**config.mk**
```make
export PLATFORM = asap7
export DESIGN_NAME = alu_result_select_pipe
export DESIGN_NICKNAME = d
export VERILOG_FILES = /design/src/rtl/alu_pkg.sv /design/src/rtl/alu_result_select_pipe_skid_buffer_2.sv /design/src/rtl/alu_result_select_pipe.sv
export SDC_FILE = /design/constraint.sdc
export NUM_CORES = 1
export LEC_CHECK = 0
export ABC_AREA = 1
export ABC_CLOCK_PERIOD_IN_PS = 190
export BUFFER_PORTS_ARGS = -buffer_cell BUFx2_ASAP7_75t_R
export CORE_UTILIZATION = 38
export CORNER = BC
export DETAILED_ROUTE_END_ITERATION = 6
export PLACE_DENSITY_LB_ADDON = 0.12
export SYNTH_ARGS = -nofsm -noshare
export SYNTH_HDL_FRONTEND = slang
export SYNTH_SLANG_ARGS = --single-unit
```
**constraint.sdc**
```tcl
# times in ps, capacitances in fF
create_clock -name clk -period 190 [get_ports clk]
set_clock_uncertainty 20 [all_clocks]
set_input_delay 28.5 -clock clk [delete_from_list [all_inputs] [get_ports clk]]
set_output_delay 28.5 -clock clk [all_outputs]
set_load 3 [all_outputs]
```
**src/rtl/alu_pkg.sv**
```systemverilog
// Shared ALU datapath definitions: default channel geometry, result-select
// opcodes and the occupancy encoding of the 2-entry skid buffer.
package alu_pkg;

  localparam int unsigned ALU_WIDTH  = 4;
  localparam int unsigned ALU_NUM_CH = 4;

  localparam logic [1:0] SEL_ADD = 2'd0;
  localparam logic [1:0] SEL_SUB = 2'd1;
  localparam logic [1:0] SEL_CMP = 2'd2;
  localparam logic [1:0] SEL_RSV = 2'd3;

  // Buffer occupancy: number of stored entries (0, 1 or 2).
  typedef enum logic [1:0] {
    CNT_EMPTY = 2'd0,
    CNT_ONE   = 2'd1,
    CNT_FULL  = 2'd2
  } cnt_state_e;

endpackage

```
**src/rtl/alu_result_select_pipe_skid_buffer_2.sv**
```systemverilog
// skid_buffer_2: generic 2-entry valid/ready buffer.
//   in_data/in_valid/in_ready    : producer side, push = in_valid & in_ready
//   out_data/out_valid/out_ready : consumer side, pop = out_valid & out_ready
// in_ready and out_valid depend only on registered occupancy, so no
// combinational path exists from out_ready to in_ready.
module skid_buffer_2
  import alu_pkg::*;
#(
  parameter int unsigned PW = 8
) (
  input  logic          clk,
  input  logic          rst,
  input  logic [PW-1:0] in_data,
  input  logic          in_valid,
  output logic          in_ready,
  output logic [PW-1:0] out_data,
  output logic          out_valid,
  input  logic          out_ready
);

  cnt_state_e    state_q, state_d;
  logic [PW-1:0] main_q, main_d;
  logic [PW-1:0] skid_q, skid_d;
  logic          push, pop;

  assign in_ready  = (state_q != CNT_FULL);
  assign out_valid = (state_q != CNT_EMPTY);
  assign out_data  = main_q;

  always_comb begin
    push    = in_valid & in_ready;
    pop     = out_valid & out_ready;
    state_d = state_q;
    main_d  = main_q;
    skid_d  = skid_q;
    unique case (state_q)
      CNT_EMPTY: begin
        if (push) begin
          main_d  = in_data;
          state_d = CNT_ONE;
        end
      end
      CNT_ONE: begin
        if (push && pop) begin
          main_d = in_data;
        end else if (push) begin
          skid_d  = in_data;
          state_d = CNT_FULL;
        end else if (pop) begin
          state_d = CNT_EMPTY;
        end
      end
      CNT_FULL: begin
        if (pop) begin
          main_d  = skid_q;
          state_d = CNT_ONE;
        end
      end
      default: state_d = CNT_EMPTY;
    endcase
  end

  always_ff @(posedge clk) begin
    if (rst) begin
      state_q <= CNT_EMPTY;
      main_q  <= '0;
      skid_q  <= '0;
    end else begin
      state_q <= state_d;
      main_q  <= main_d;
      skid_q  <= skid_d;
    end
  end

endmodule

```
**src/rtl/alu_result_select_pipe.sv**
```systemverilog
// alu_result_select_pipe: selects one of NUM_CH unit results by in_sel and
// registers it behind a 2-entry skid buffer.
//   in_data/in_sel/in_valid/in_ready        : request side
//   out_data/out_sel/out_err/out_valid/out_ready : result side
//   err_clr/err_cnt : saturating count of accepted out-of-range selects
module alu_result_select_pipe
  import alu_pkg::*;
#(
  parameter int unsigned WIDTH  = ALU_WIDTH,
  parameter int unsigned NUM_CH = ALU_NUM_CH,
  parameter int unsigned SEL_W  = 2,
  parameter int unsigned CNT_W  = 8
) (
  input  logic                    clk,
  input  logic                    rst,
  input  logic [NUM_CH*WIDTH-1:0] in_data,
  input  logic [SEL_W-1:0]        in_sel,
  input  logic                    in_valid,
  output logic                    in_ready,
  output logic [WIDTH-1:0]        out_data,
  output logic [SEL_W-1:0]        out_sel,
  output logic                    out_err,
  output logic                    out_valid,
  input  logic                    out_ready,
  input  logic                    err_clr,
  output logic [CNT_W-1:0]        err_cnt
);

  localparam int unsigned PW = WIDTH + SEL_W + 1;
  // NUM_CH <= 2**SEL_W, so it always fits in SEL_W+1 bits.
  localparam logic [SEL_W:0] NUM_CH_L = (SEL_W + 1)'(NUM_CH);

  logic [WIDTH-1:0] sel_data;
  logic             sel_err;
  logic [PW-1:0]    out_payload;
  logic             err_push;
  logic [CNT_W-1:0] cnt_base;
  logic [CNT_W-1:0] err_cnt_q, err_cnt_d;

  // Only in-range channels can match, so out-of-range selects leave 0.
  always_comb begin
    sel_err  = ({1'b0, in_sel} >= NUM_CH_L);
    sel_data = '0;
    for (int unsigned k = 0; k < NUM_CH; k++) begin
      if (in_sel == SEL_W'(k)) sel_data = in_data[k*WIDTH +: WIDTH];
    end
  end

  skid_buffer_2 #(
    .PW (PW)
  ) u_skid (
    .clk       (clk),
    .rst       (rst),
    .in_data   ({sel_err, in_sel, sel_data}),
    .in_valid  (in_valid),
    .in_ready  (in_ready),
    .out_data  (out_payload),
    .out_valid (out_valid),
    .out_ready (out_ready)
  );

  assign {out_err, out_sel, out_data} = out_payload;

  // Clear applies before counting, so clear plus an erroring push gives 1.
  always_comb begin
    err_push  = in_valid & in_ready & sel_err;
    cnt_base  = err_clr ? '0 : err_cnt_q;
    err_cnt_d = cnt_base;
    if (err_push && (cnt_base != '1)) err_cnt_d = cnt_base + CNT_W'(1);
  end

  always_ff @(posedge clk) begin
    if (rst) err_cnt_q <= '0;
    else     err_cnt_q <= err_cnt_d;
  end

  assign err_cnt = err_cnt_q;

endmodule

```
---- Yosys cells after proc, flatten, opt, wreduce, memory -nomap -nowiden ----
Cells that the tools add are included.
storage, ports and cells
  bits in registers ....................... 15
  input bits .............................. 23
  output and inout port bits .............. 17
operators by class
  eq/ne operators ......................... 11
  multiplexer cells ....................... 14
  bitwise logic cells ..................... 3
  reduce and logical (&&, ||, !) cells .... 8
operators by type and width
  cell                                                   number
  2-to-1 mux 7 bit                                       3
  case mux 7 bit (3 select lines)                        1
  2-to-1 mux 4 bit                                       4
  2-to-1 mux 2 bit                                       5
  AND reduction 4 bit                                    2
  == test 2 bit, second input constant                   3
  inequality test 2 x 1 -> 1 bit, second input constant  3
  case mux 2 bit (3 select lines)                        1
  == test 2 x 1 -> 1 bit, second input constant          2
  logical NOT 2 bit                                      2
  inequality test 2 bit, second input constant           2
  inequality test 3 x 1 -> 1 bit, second input constant  1
  AND reduction 3 bit                                    1
  nonzero test 3 bit                                     1
  AND 1 bit                                              2
  nonzero test 2 bit                                     1
  logical AND 1 bit                                      1
  NOT 1 bit                                              1

---- Depth between registers and ports, before layout ----
Gate-level depths: netlist of run 1.
  depth after elaboration ................. 7
  gate-level depth with buffers ........... 7

---- Hierarchy ----
Synthesis of run 1 repeated with hierarchy kept, for this count alone.
second synthesis, totals
  cells, all modules ...................... 165
  area total of the unflattened synthesis .. 18.502 um2
by module, submodules not included
  module                  instances  cells each  area each (um2)
  skid_buffer_2           1          110         13.370
  alu_result_select_pipe  1          55          5.132

---- Least setup slack after synthesis of run 1 ----
No wires, ideal clock.
  kind .................................... register to register
  start ................................... register u_skid.state_q[0]
  end ..................................... register u_skid.main_q[0], in the netlist u_skid.out_data[0]
  arrival ................................. 141.8 ps
  data required time ...................... 155.2 ps
  setup slack ............................. 13.4 ps
  stages on the path, launching flop included .. 8
  path buffers ............................ 0
  cell sequence ........................... DFFHQNx1 -> NOR2x2 -> INVx3 -> NAND2x2 -> OAI21x1 -> INVx4 -> NOR2x1 -> AOI21x1
between the ends
  longest elaborated chain between the ends .. 5
  elaborated cells on any way between the ends .. 14
ends and longest elaborated chain
  what                                                         line                                                                                    source
  start, declared                                              alu_result_select_pipe_skid_buffer_2.sv:21                                              cnt_state_e state_q, state_d;
  start signal, assigned                                       alu_result_select_pipe_skid_buffer_2.sv:69                                              state_q <= state_d;
  inequality test 2 bit or nonzero test 2 bit (tied branches)  alu_result_select_pipe_skid_buffer_2.sv:26, alu_result_select_pipe_skid_buffer_2.sv:27
  AND 1 bit (on tied branches)                                 alu_result_select_pipe_skid_buffer_2.sv:31, alu_result_select_pipe_skid_buffer_2.sv:32
  logical AND 1 bit                                            alu_result_select_pipe_skid_buffer_2.sv:44                                              if (push && pop) begin
  inequality test 2 x 1 -> 1 bit (no source line)              -
  AND reduction 4 bit (no source line)                         -
  end signal, assigned                                         alu_result_select_pipe_skid_buffer_2.sv:70                                              main_q <= main_d;
  end, declared                                                alu_result_select_pipe_skid_buffer_2.sv:22                                              logic [PW-1:0] main_q, main_d;
Several ways; a longest one is shown, not always the timed one.
A chain may end at the register's enable or synchronous reset.

---- Final worst setup path of run 1 ----
  start ................................... register u_skid.state_q[1]
  end ..................................... output in_ready
between the ends
  longest elaborated chain between the ends .. 1
ends and longest elaborated chain
  what                   line                                        source
  inequality test 2 bit  alu_result_select_pipe_skid_buffer_2.sv:26  assign in_ready = (state_q != CNT_FULL);
  end, declared          alu_result_select_pipe.sv:19                output logic in_ready,
Every way passes these cells.

==> impl_metrics.ini, run 1 <==
[outcome]
status = finished, final reports clean

[routing]
drt_pass1_iterations = 3
route.vias.total = 1039
post_route_antenna_net_violation_count = 0
route.detailed.wl_per_inst_um = 1.16
postRouteWirelength_um = 247
routed-wl-m3_um = 106
drc = 0
route.m4.wl_um = 29
wl_m2_um = 99
vias_per_cell = 4.88
first_iter_violations = 7

[clocking]
cts.sinks = 14
cts_buffers = 3
tritoncts = built
clock_pin_slew_on_the_worst_setup_and_hold_paths_ps = 19
clk_latency_ps = 31
ctsRootBufferMaster = BUFx2_ASAP7_75t_R
cts_htree_levels = 1
cts.path.max_buffers = 2

[power_and_ir_drop]
clock_power_share = 0.209
p_comb_frac = 0.334
seqPwrFrac = 0.457
power_per_cell_area_mw_per_mm2 = 14600
power.switching_fraction = 0.341
leakagePower_nw = 11.7
internal_power_uw = 179
netsw_uw = 92.6
irDropWorstVdd_mv = 2.91
fin_total_pwr_uw = 271

[die]
placeableCoreArea_um2 = 35.9
die_width_um = 8.12
initial_core_util = 0.397
die_height_um = 8.12
fp-row-count = 22
top_level_ports = 40
die_area_um2 = 66.0

[timing]
hold_violations = 0
worst_pin_slew_ps = 53.7
final_max_slew_viol_count = 0
worst_hold_slack_ps = 1.96
fmax_mhz = 5380
rsz0062_at_grt = false
slew-limit-headroom = 0.832
fin_crit_ps = 186
setup-tns-final_ps = 0
post-route-period-util = 0.978
timing.final.setup_violations = 0
setup_slack_ps = 4.22

[global_route]
first_global_vias = 1024
grt_first_pass_wirelength_um = 423
grt.total_usage = 0.0497
maximum_number_of_pins_on_one_net_before_global_route_repair = 11
grt-ovfl-total = 0

[synth]
synth_flop_cell = DFFHQNx1_ASAP7_75t_R
syn_area_um2 = 14.2
synth_sequential_area_ratio = 0.287
ys_async_sr_fraction = 0
yosys_register_bits = 14
synthesis.area_per_instance_um2 = 0.112
ys_types = 22
synthesis.yosys.warnings = 1
post_synth_inst_count = 127

[worst_setup_path]
crit_path_start_kind = register
path_max_fanout = 9
setup.worst_path.class = reg2out
endpoint_kind = primary output
worst_ep_required_time_ps = 142
crit_arrival_ps = 137

[final_layout]
final_cells = 213
nNetsFinal = 194
syn2layout_area_growth_pct = 30.6
antenna_cells_inserted = 0
final_layout_size_suffix_gt1_frac = 0.373

[placed_design]
place_hpwl_um = 217
preCtsSetupSlack_ps = 9.96
gp_routability_congestion = 0.480
io_buffers = 29
placed_instance_count = 201

[hold_path]
timing.hold.worst.class = in2reg

[flow_run]
max_cap_viol_count = 0
[final timing paths]
check,slack (ps),cells after the start,endpoint,from
worst max-delay path,4,4,in_ready,u_skid.state_q[1]
worst min-delay path,2,3,u_skid.out_data[4],rst
worst max register to register,11,8,u_skid.out_data[3],u_skid.state_q[0]
worst min register to register,18,1,u_skid.skid_q[5],u_skid.skid_q[5]
[layer usage]
layer | vias up | share of wire | global-route usage
M7 | - | 0 | 0
M6 | 0 | 0 | 0
M5 | 0 | 0.049 | 0.0282
M4 | 14 | 0.12 | 0.0256
M3 | 50 | 0.43 | 0.0892
M2 | 510 | 0.40 | 0.103
M1 | 465 | - | -
[sequential cells by signal, summed over array words and instances, names as in the netlist]
register and count:
u_skid.state_q 2, u_skid.skid_q 6, u_skid.out_data 6
[stage by stage]
step / util / instance area [µm²]
final: 0.518 / 18.6
after floorplan: - / 14.6
after detailed placement: 0.490 / 17.6
after CTS: 0.503 / 18.1
after global routing: 0.518 / 18.6
after global placement: 0.490 / 17.6
[worst max-delay path, cell delays in order, from the launching register on]
cell and delay, ps:
DFFHQNx1_ASAP7_75t_R 43, INVx2_ASAP7_75t_R 10, NAND2x2_ASAP7_75t_R 15, BUFx6f_ASAP7_75t_R 18, BUFx2_ASAP7_75t_R 17
[timing repair]
item,in CTS,in global routing
setup endpoints to repair,1,1
pin swaps,0,0
resized for setup,1,0
setup buffers,2,6
endpoints found under the hold margin,2,0
hold buffers,1,0
[layout make-up]
class                           count  area (µm²)
Inverter                           15       0.758
Fill cell                         200        17.3
Timing Repair Buffer               43        3.38
Clock buffer                        3       0.219
Multi-Input combinational cell     85        8.47
Tap cell                           44        1.28
Tie cell                            9       0.394
Sequential cell                    14        4.10
[cell usage after synthesis (all sizes together), types with 2 or more instances]
library cell  instances  area [µm²]
NAND2                28        2.62
AND2                  4       0.408
AO21                  7       0.612
OAI21                 8       0.933
OA21                  2       0.204
BUF                  12       0.889
AOI21                14        1.63
DFFHQN               14        4.08
AND3                  2       0.175
INV                  15       0.758
NOR2                 17        1.55
[logic make-up after synthesis]
| kind of cell | Yosys count | share of synthesized area |
|---|---|---|
| other cells | 1 | 0.00307 |
| simple gates | 52 | 0.340 |
| compound gates | 32 | 0.246 |
| fa+ha+maj | 1 | 0.00921 |
| flops | 14 | 0.287 |
| buf+inv | 27 | 0.116 |
[cells in the final DEF (no fill, tap or decap), drive strengths merged]
master,count
MAJ,1
OAI21,8
TIELO,9
NAND2,28
DFFHQN,14
AND3,2
NOR2,17
AO21,7
OR3,1
AND2,4
BUF,46
OA21,2
INV,15
OA211,1
AOI21,14
[power groups by stage]
stage / Sequential (mW) / Clock (mW) / Combinational (mW)
6_report: 0.124 / 0.0568 / 0.0907
5_1_grt: 0.124 / 0.0608 / 0.0955
4_1_cts: 0.124 / 0.0579 / 0.0900
3_5_place_dp: 0.129 / 0 / 0.0873
3_3_place_gp: 0.129 / 0 / 0.0865
2_1_floorplan: 0.129 / 0 / 0.0677
(Power assumes the default switching activity.)
==> run 2: changes to the inputs <==
REMOVE_ABC_BUFFERS = 1   (was default)
==> impl_metrics.ini, run 2 (synthesized netlist as in run 1, its figures left out) <==
[outcome]
status = finished, final reports clean

[clocking]
tritoncts = built
ctsRootBufferMaster = BUFx2_ASAP7_75t_R
cts.path.max_buffers = 2
cts_buffers = 3
clock_pin_slew_on_the_worst_setup_and_hold_paths_ps = 17
cts_htree_levels = 1
clk_latency_ps = 30
cts.sinks = 14

[worst_setup_path]
cp_slowest_cell = DFFHQNx1_ASAP7_75t_R
setup.worst_path.class = reg2out
r2r_cells = 8
slowest_delay_ps = 43
startpoint_of_the_lowest_slack_register_to_register_path = u_skid.state_q[0]
worst_ep_required_time_ps = 142
timing.rr.end = u_skid.out_data[2]
endpoint_kind = primary output
path_max_fanout = 6
reg2reg_slack_ps = 16
crit_path_start_kind = register
critical_path.cell_chain = INVx2 -> NAND2x2 -> BUFx3 -> BUFx2
crit_arrival_ps = 135

[global_route]
grt_first_pass_wirelength_um = 446
maximum_number_of_pins_on_one_net_before_global_route_repair = 10
first_global_vias = 1103
grt.total_usage = 0.0521
grt-ovfl-total = 0

[routing]
post_route_antenna_net_violation_count = 0
route.vias.total = 1010
route.detailed.wl_per_inst_um = 1.22
drt_pass1_iterations = 2
first_iter_violations = 21
postRouteWirelength_um = 254
vias_per_cell = 4.86
drc = 0

[die]
die_height_um = 8.12
fp-row-count = 22
initial_core_util = 0.397
die_area_um2 = 66.0
top_level_ports = 40
die_width_um = 8.12
placeableCoreArea_um2 = 35.9

[timing]
post-route-period-util = 0.967
worst_pin_slew_ps = 54.4
fin_crit_ps = 184
hold_violations = 0
final_max_slew_viol_count = 0
fmax_mhz = 5440
rsz0062_at_grt = false
slew-limit-headroom = 0.830
timing.final.setup_violations = 0

[final_layout]
final_layout_size_suffix_gt1_frac = 0.354
syn2layout_area_growth_pct = 27.1
n_fill_cell = 231
final_common_cell = BUFx2_ASAP7_75t_R
final_cell_mix = 33 x BUFx2_ASAP7_75t_R, 25 x NAND2x1_ASAP7_75t_R, 16 x NOR2x1_ASAP7_75t_R, 14 x AOI21x1_ASAP7_75t_R, 13 x DFFHQNx1_ASAP7_75t_R
antenna_cells_inserted = 0
fin_util = 0.504
nNetsFinal = 189

[placed_design]
io_buffers = 29
place_hpwl_um = 223
gp_routability_congestion = 0.490

[flow_run]
max_cap_viol_count = 0

[power_and_ir_drop]
fin_total_pwr_uw = 270
irDropWorstVdd_mv = 2.99
power_per_cell_area_mw_per_mm2 = 14900
leakagePower_nw = 10.7

[hold_path]
hp-start = rst
worstHoldEndpoint = u_skid.out_data[4]
timing.hold.worst.class = in2reg
hold_path_depth = 3
[run 2: cell types whose count changed in the layout (fill, tap and decap cells not counted), sizes merged]
cell	change
BUF	-5
[run 2: worst max-delay path by stage]
stage	start	endpoint	slack [ps]	cells past startpoint
6_report	u_skid.state_q[1]	in_ready	6	4
5_1_grt	u_skid.state_q[1]	in_ready	1	4
4_1_cts	u_skid.state_q[1]	in_ready	5	4
3_5_place_dp	u_skid.state_q[0]	u_skid.out_data[3]	15	7
3_3_place_gp	u_skid.state_q[0]	u_skid.out_data[3]	17	7
2_1_floorplan	u_skid.state_q[1]	u_skid.out_data[0]	-9	6
[run 2: power by group]
| group | internal (mW) | switching, mW |
|---|---|---|
| Clock | 0.0215 | 0.0340 |
| Combinational | 0.0363 | 0.0536 |
| Sequential | 0.120 | 0.00368 |
| Total | 0.178 | 0.0913 |
[run 2: critical path, delay by kind of cell, from the launching register on]
kind / cells / cell delay [ps]
buffers and inverters: 3 / 50
DFF: 1 / 43
and+or+nand+nor: 1 / 11
[run 2: cell type report]
type | instances | area (µm²) | area share
sequential | 14 | 4.10 | 0.226
multi-input combinational | 85 | 8.47 | 0.468
tap | 44 | 1.28 | 0.0709
inverter | 15 | 0.758 | 0.0419
timing repair buffer | 38 | 2.89 | 0.159
tie | 9 | 0.394 | 0.0217
clock buffer | 3 | 0.219 | 0.0121
[run 2: what timing repair did]
item,4_1_cts,5_1_grt
setup endpoints to repair,1,0
hold buffers,1,0
hold endpoints to repair,2,0
setup buffers,2,0
gates resized for setup,1,0
[run 2: metal layers]
metal  track usage  wire length [µm]  share of wire  vias up
M7               0                 0              0        -
M6               0                 0              0        0
M5          0.0262                12          0.047        0
M4          0.0231                23          0.091       14
M3           0.102               114           0.45       46
M2           0.104               103           0.41      495
M1               -                 -              -      455
[run 2: metrics by stage]
stage	cell area, µm²	std cells	hold slack (ps)	TNS [ps]	setup slack (ps)
floorplan	13.7	123	3.23	-49.8	-8.76
global placement	17.6	202	17.3	0	16.5
detailed placement	17.6	202	18.1	0	15.0
CTS	18.1	208	2.31	0	5.30
global route	18.1	208	3.40	0	1.01
finish	18.1	208	2.82	0	6.29
==> run 3: changes to the inputs <==
ABC_CLOCK_PERIOD_IN_PS = 160   (was 190)
clock period = 160 ps   (was 190 ps; I/O delays follow)
==> impl_metrics.ini, run 3 (synthesized netlist as in run 1, its figures left out) <==
[global_route]
grt_first_pass_wirelength_um = 442
first_global_vias = 1103
groute.layer.m4.usage = 0.0262
grt.total_usage = 0.0521
global_routing_usage_on_m3 = 0.104
use_m2 = 0.101
top_usage_layer_grt = M3
maximum_number_of_pins_on_one_net_before_global_route_repair = 13
grt-ovfl-total = 0

[clocking]
clock_pin_slew_on_the_worst_setup_and_hold_paths_ps = 18
ctsRootBufferMaster = BUFx2_ASAP7_75t_R
cts.sinks = 14
tritoncts = built
cts.path.max_buffers = 2
cts_buffers = 3
clk_latency_ps = 31
cts_htree_levels = 1

[worst_setup_path]
crit_path_start_kind = register
r2r_cells = 8
endpoint_kind = register
cp_slowest_cell = DFFHQNx2_ASAP7_75t_R
critical_path.cell_chain = BUFx6f -> NOR2x2 -> INVx3 -> NAND2x2 -> OAI21x1 -> INVx4 -> NOR2x1 -> AOI21x1
worst_path_dominant_cell_family = flip-flops
slowest_delay_ps = 49
timing.critical_path.depth = 8
worst_ep_required_time_ps = 162
timing.rr.end = u_skid.out_data[1]
crit_arrival_ps = 174
reg2reg_slack_ps = -13
startpoint_of_the_lowest_slack_register_to_register_path = u_skid.state_q[0]
critical_path.n_buffers_inverters = 3
setup.worst_path.class = reg2reg
path_max_fanout = 6

[die]
die_area_um2 = 66.0
die_height_um = 8.12
top_level_ports = 40
initial_core_util = 0.397
die_width_um = 8.12
fp-row-count = 22
placeableCoreArea_um2 = 35.9

[timing]
final_max_slew_viol_count = 0
worst_hold_slack_ps = 0.749
slew-limit-headroom = 0.833
timing.final.setup_violations = 13
rsz0062_at_grt = true
worst_pin_slew_ps = 53.6
fin_crit_ps = 173
post-route-period-util = 1.08
hold_violations = 0
fmax_mhz = 5790
setup_slack_ps = -12.7

[placed_design]
io_buffers = 29
place_hpwl_um = 219
gp_routability_congestion = 0.485

[final_layout]
final_common_cell = BUFx2_ASAP7_75t_R
final_cell_mix = 31 x BUFx2_ASAP7_75t_R, 25 x NAND2x1_ASAP7_75t_R, 16 x NOR2x1_ASAP7_75t_R, 14 x AOI21x1_ASAP7_75t_R, 13 x DFFHQNx1_ASAP7_75t_R
nNetsFinal = 197
fin_util = 0.535
n_fill_cell = 225
antenna_cells_inserted = 0
syn2layout_area_growth_pct = 34.9
area.sequential_um2 = 4.10
final_layout_size_suffix_gt1_frac = 0.384
multi_input_comb_area_um2 = 8.47

[outcome]
failed_checks = setup timing
status = complete, but fails checks

[flow_run]
max_cap_viol_count = 0

[routing]
post_route_antenna_net_violation_count = 0
drt_pass1_iterations = 2
drc = 0
routed-wl-m3_um = 121
route.vias.total = 1025
wl_m2_um = 95
postRouteWirelength_um = 257
route.m4.wl_um = 30
route.detailed.wl_per_inst_um = 1.19
first_iter_violations = 2
vias_per_cell = 4.75

[hold_path]
hp-start = in_sel[0]
worstHoldEndpoint = u_skid.skid_q[4]
timing.hold.worst.class = in2reg
hold_path_depth = 2

[power_and_ir_drop]
irDropWorstVdd_mv = 4.26
power_per_cell_area_mw_per_mm2 = 17000
leakagePower_nw = 12.6
==> run 3: how the worst max path moves through the flow <==
stage	end	startpoint	slack [ps]
floorplan	u_skid.out_data[0]	u_skid.state_q[1]	-39
global placement	u_skid.out_data[3]	u_skid.state_q[0]	-13
detailed placement	u_skid.out_data[3]	u_skid.state_q[0]	-15
CTS	u_skid.out_data[1]	u_skid.state_q[0]	-13
global route	u_skid.out_data[1]	u_skid.state_q[0]	-17
finish	u_skid.out_data[1]	u_skid.state_q[0]	-13
==> run 3: final cells by class <==
type / count / area share
inverters: 15 / 0.0395
tie cells: 9 / 0.0205
flip-flops and latches: 14 / 0.213
well taps: 44 / 0.0668
multi-input cells: 85 / 0.441
clock buffers: 3 / 0.0114
repair buffers: 46 / 0.208
==> run 3: routing by layer <==
metal / part of all wire / up-vias
M7: 0 / -
M6: 0 / 0
M5: 0.035 / 0
M4: 0.12 / 13
M3: 0.47 / 49
M2: 0.37 / 492
M1: - / 471
==> run 3: power by group <==
part | switching, mW | internal (mW) | leakage, nW
logic | 0.0648 | 0.0485 | 10.2
registers | 0.00450 | 0.143 | 2.31
clock network | 0.0403 | 0.0255 | 0.130
==> run 3: what timing repair did <==
action,CTS,global route
hold buffers,1,0
endpoints found under the setup margin,14,15
setup buffers,5,1
pin swaps,2,1
endpoints found under the hold margin,2,0
resized for setup,5,4
==> run 3: per-stage QoR <==
step | area, µm² | power, mW | TNS [ps] | cells | worst slack [ps]
after detailed placement | 18.1 | 0.260 | -123 | 206 | -14.8
after CTS | 19.0 | 0.328 | -107 | 215 | -13.3
final | 19.2 | 0.327 | -95.2 | 216 | -12.7
after global routing | 19.2 | 0.337 | -155 | 216 | -17.4
after global placement | 18.1 | 0.259 | -100 | 206 | -13.0
after floorplan | 13.7 | 0.225 | -241 | 123 | -38.8
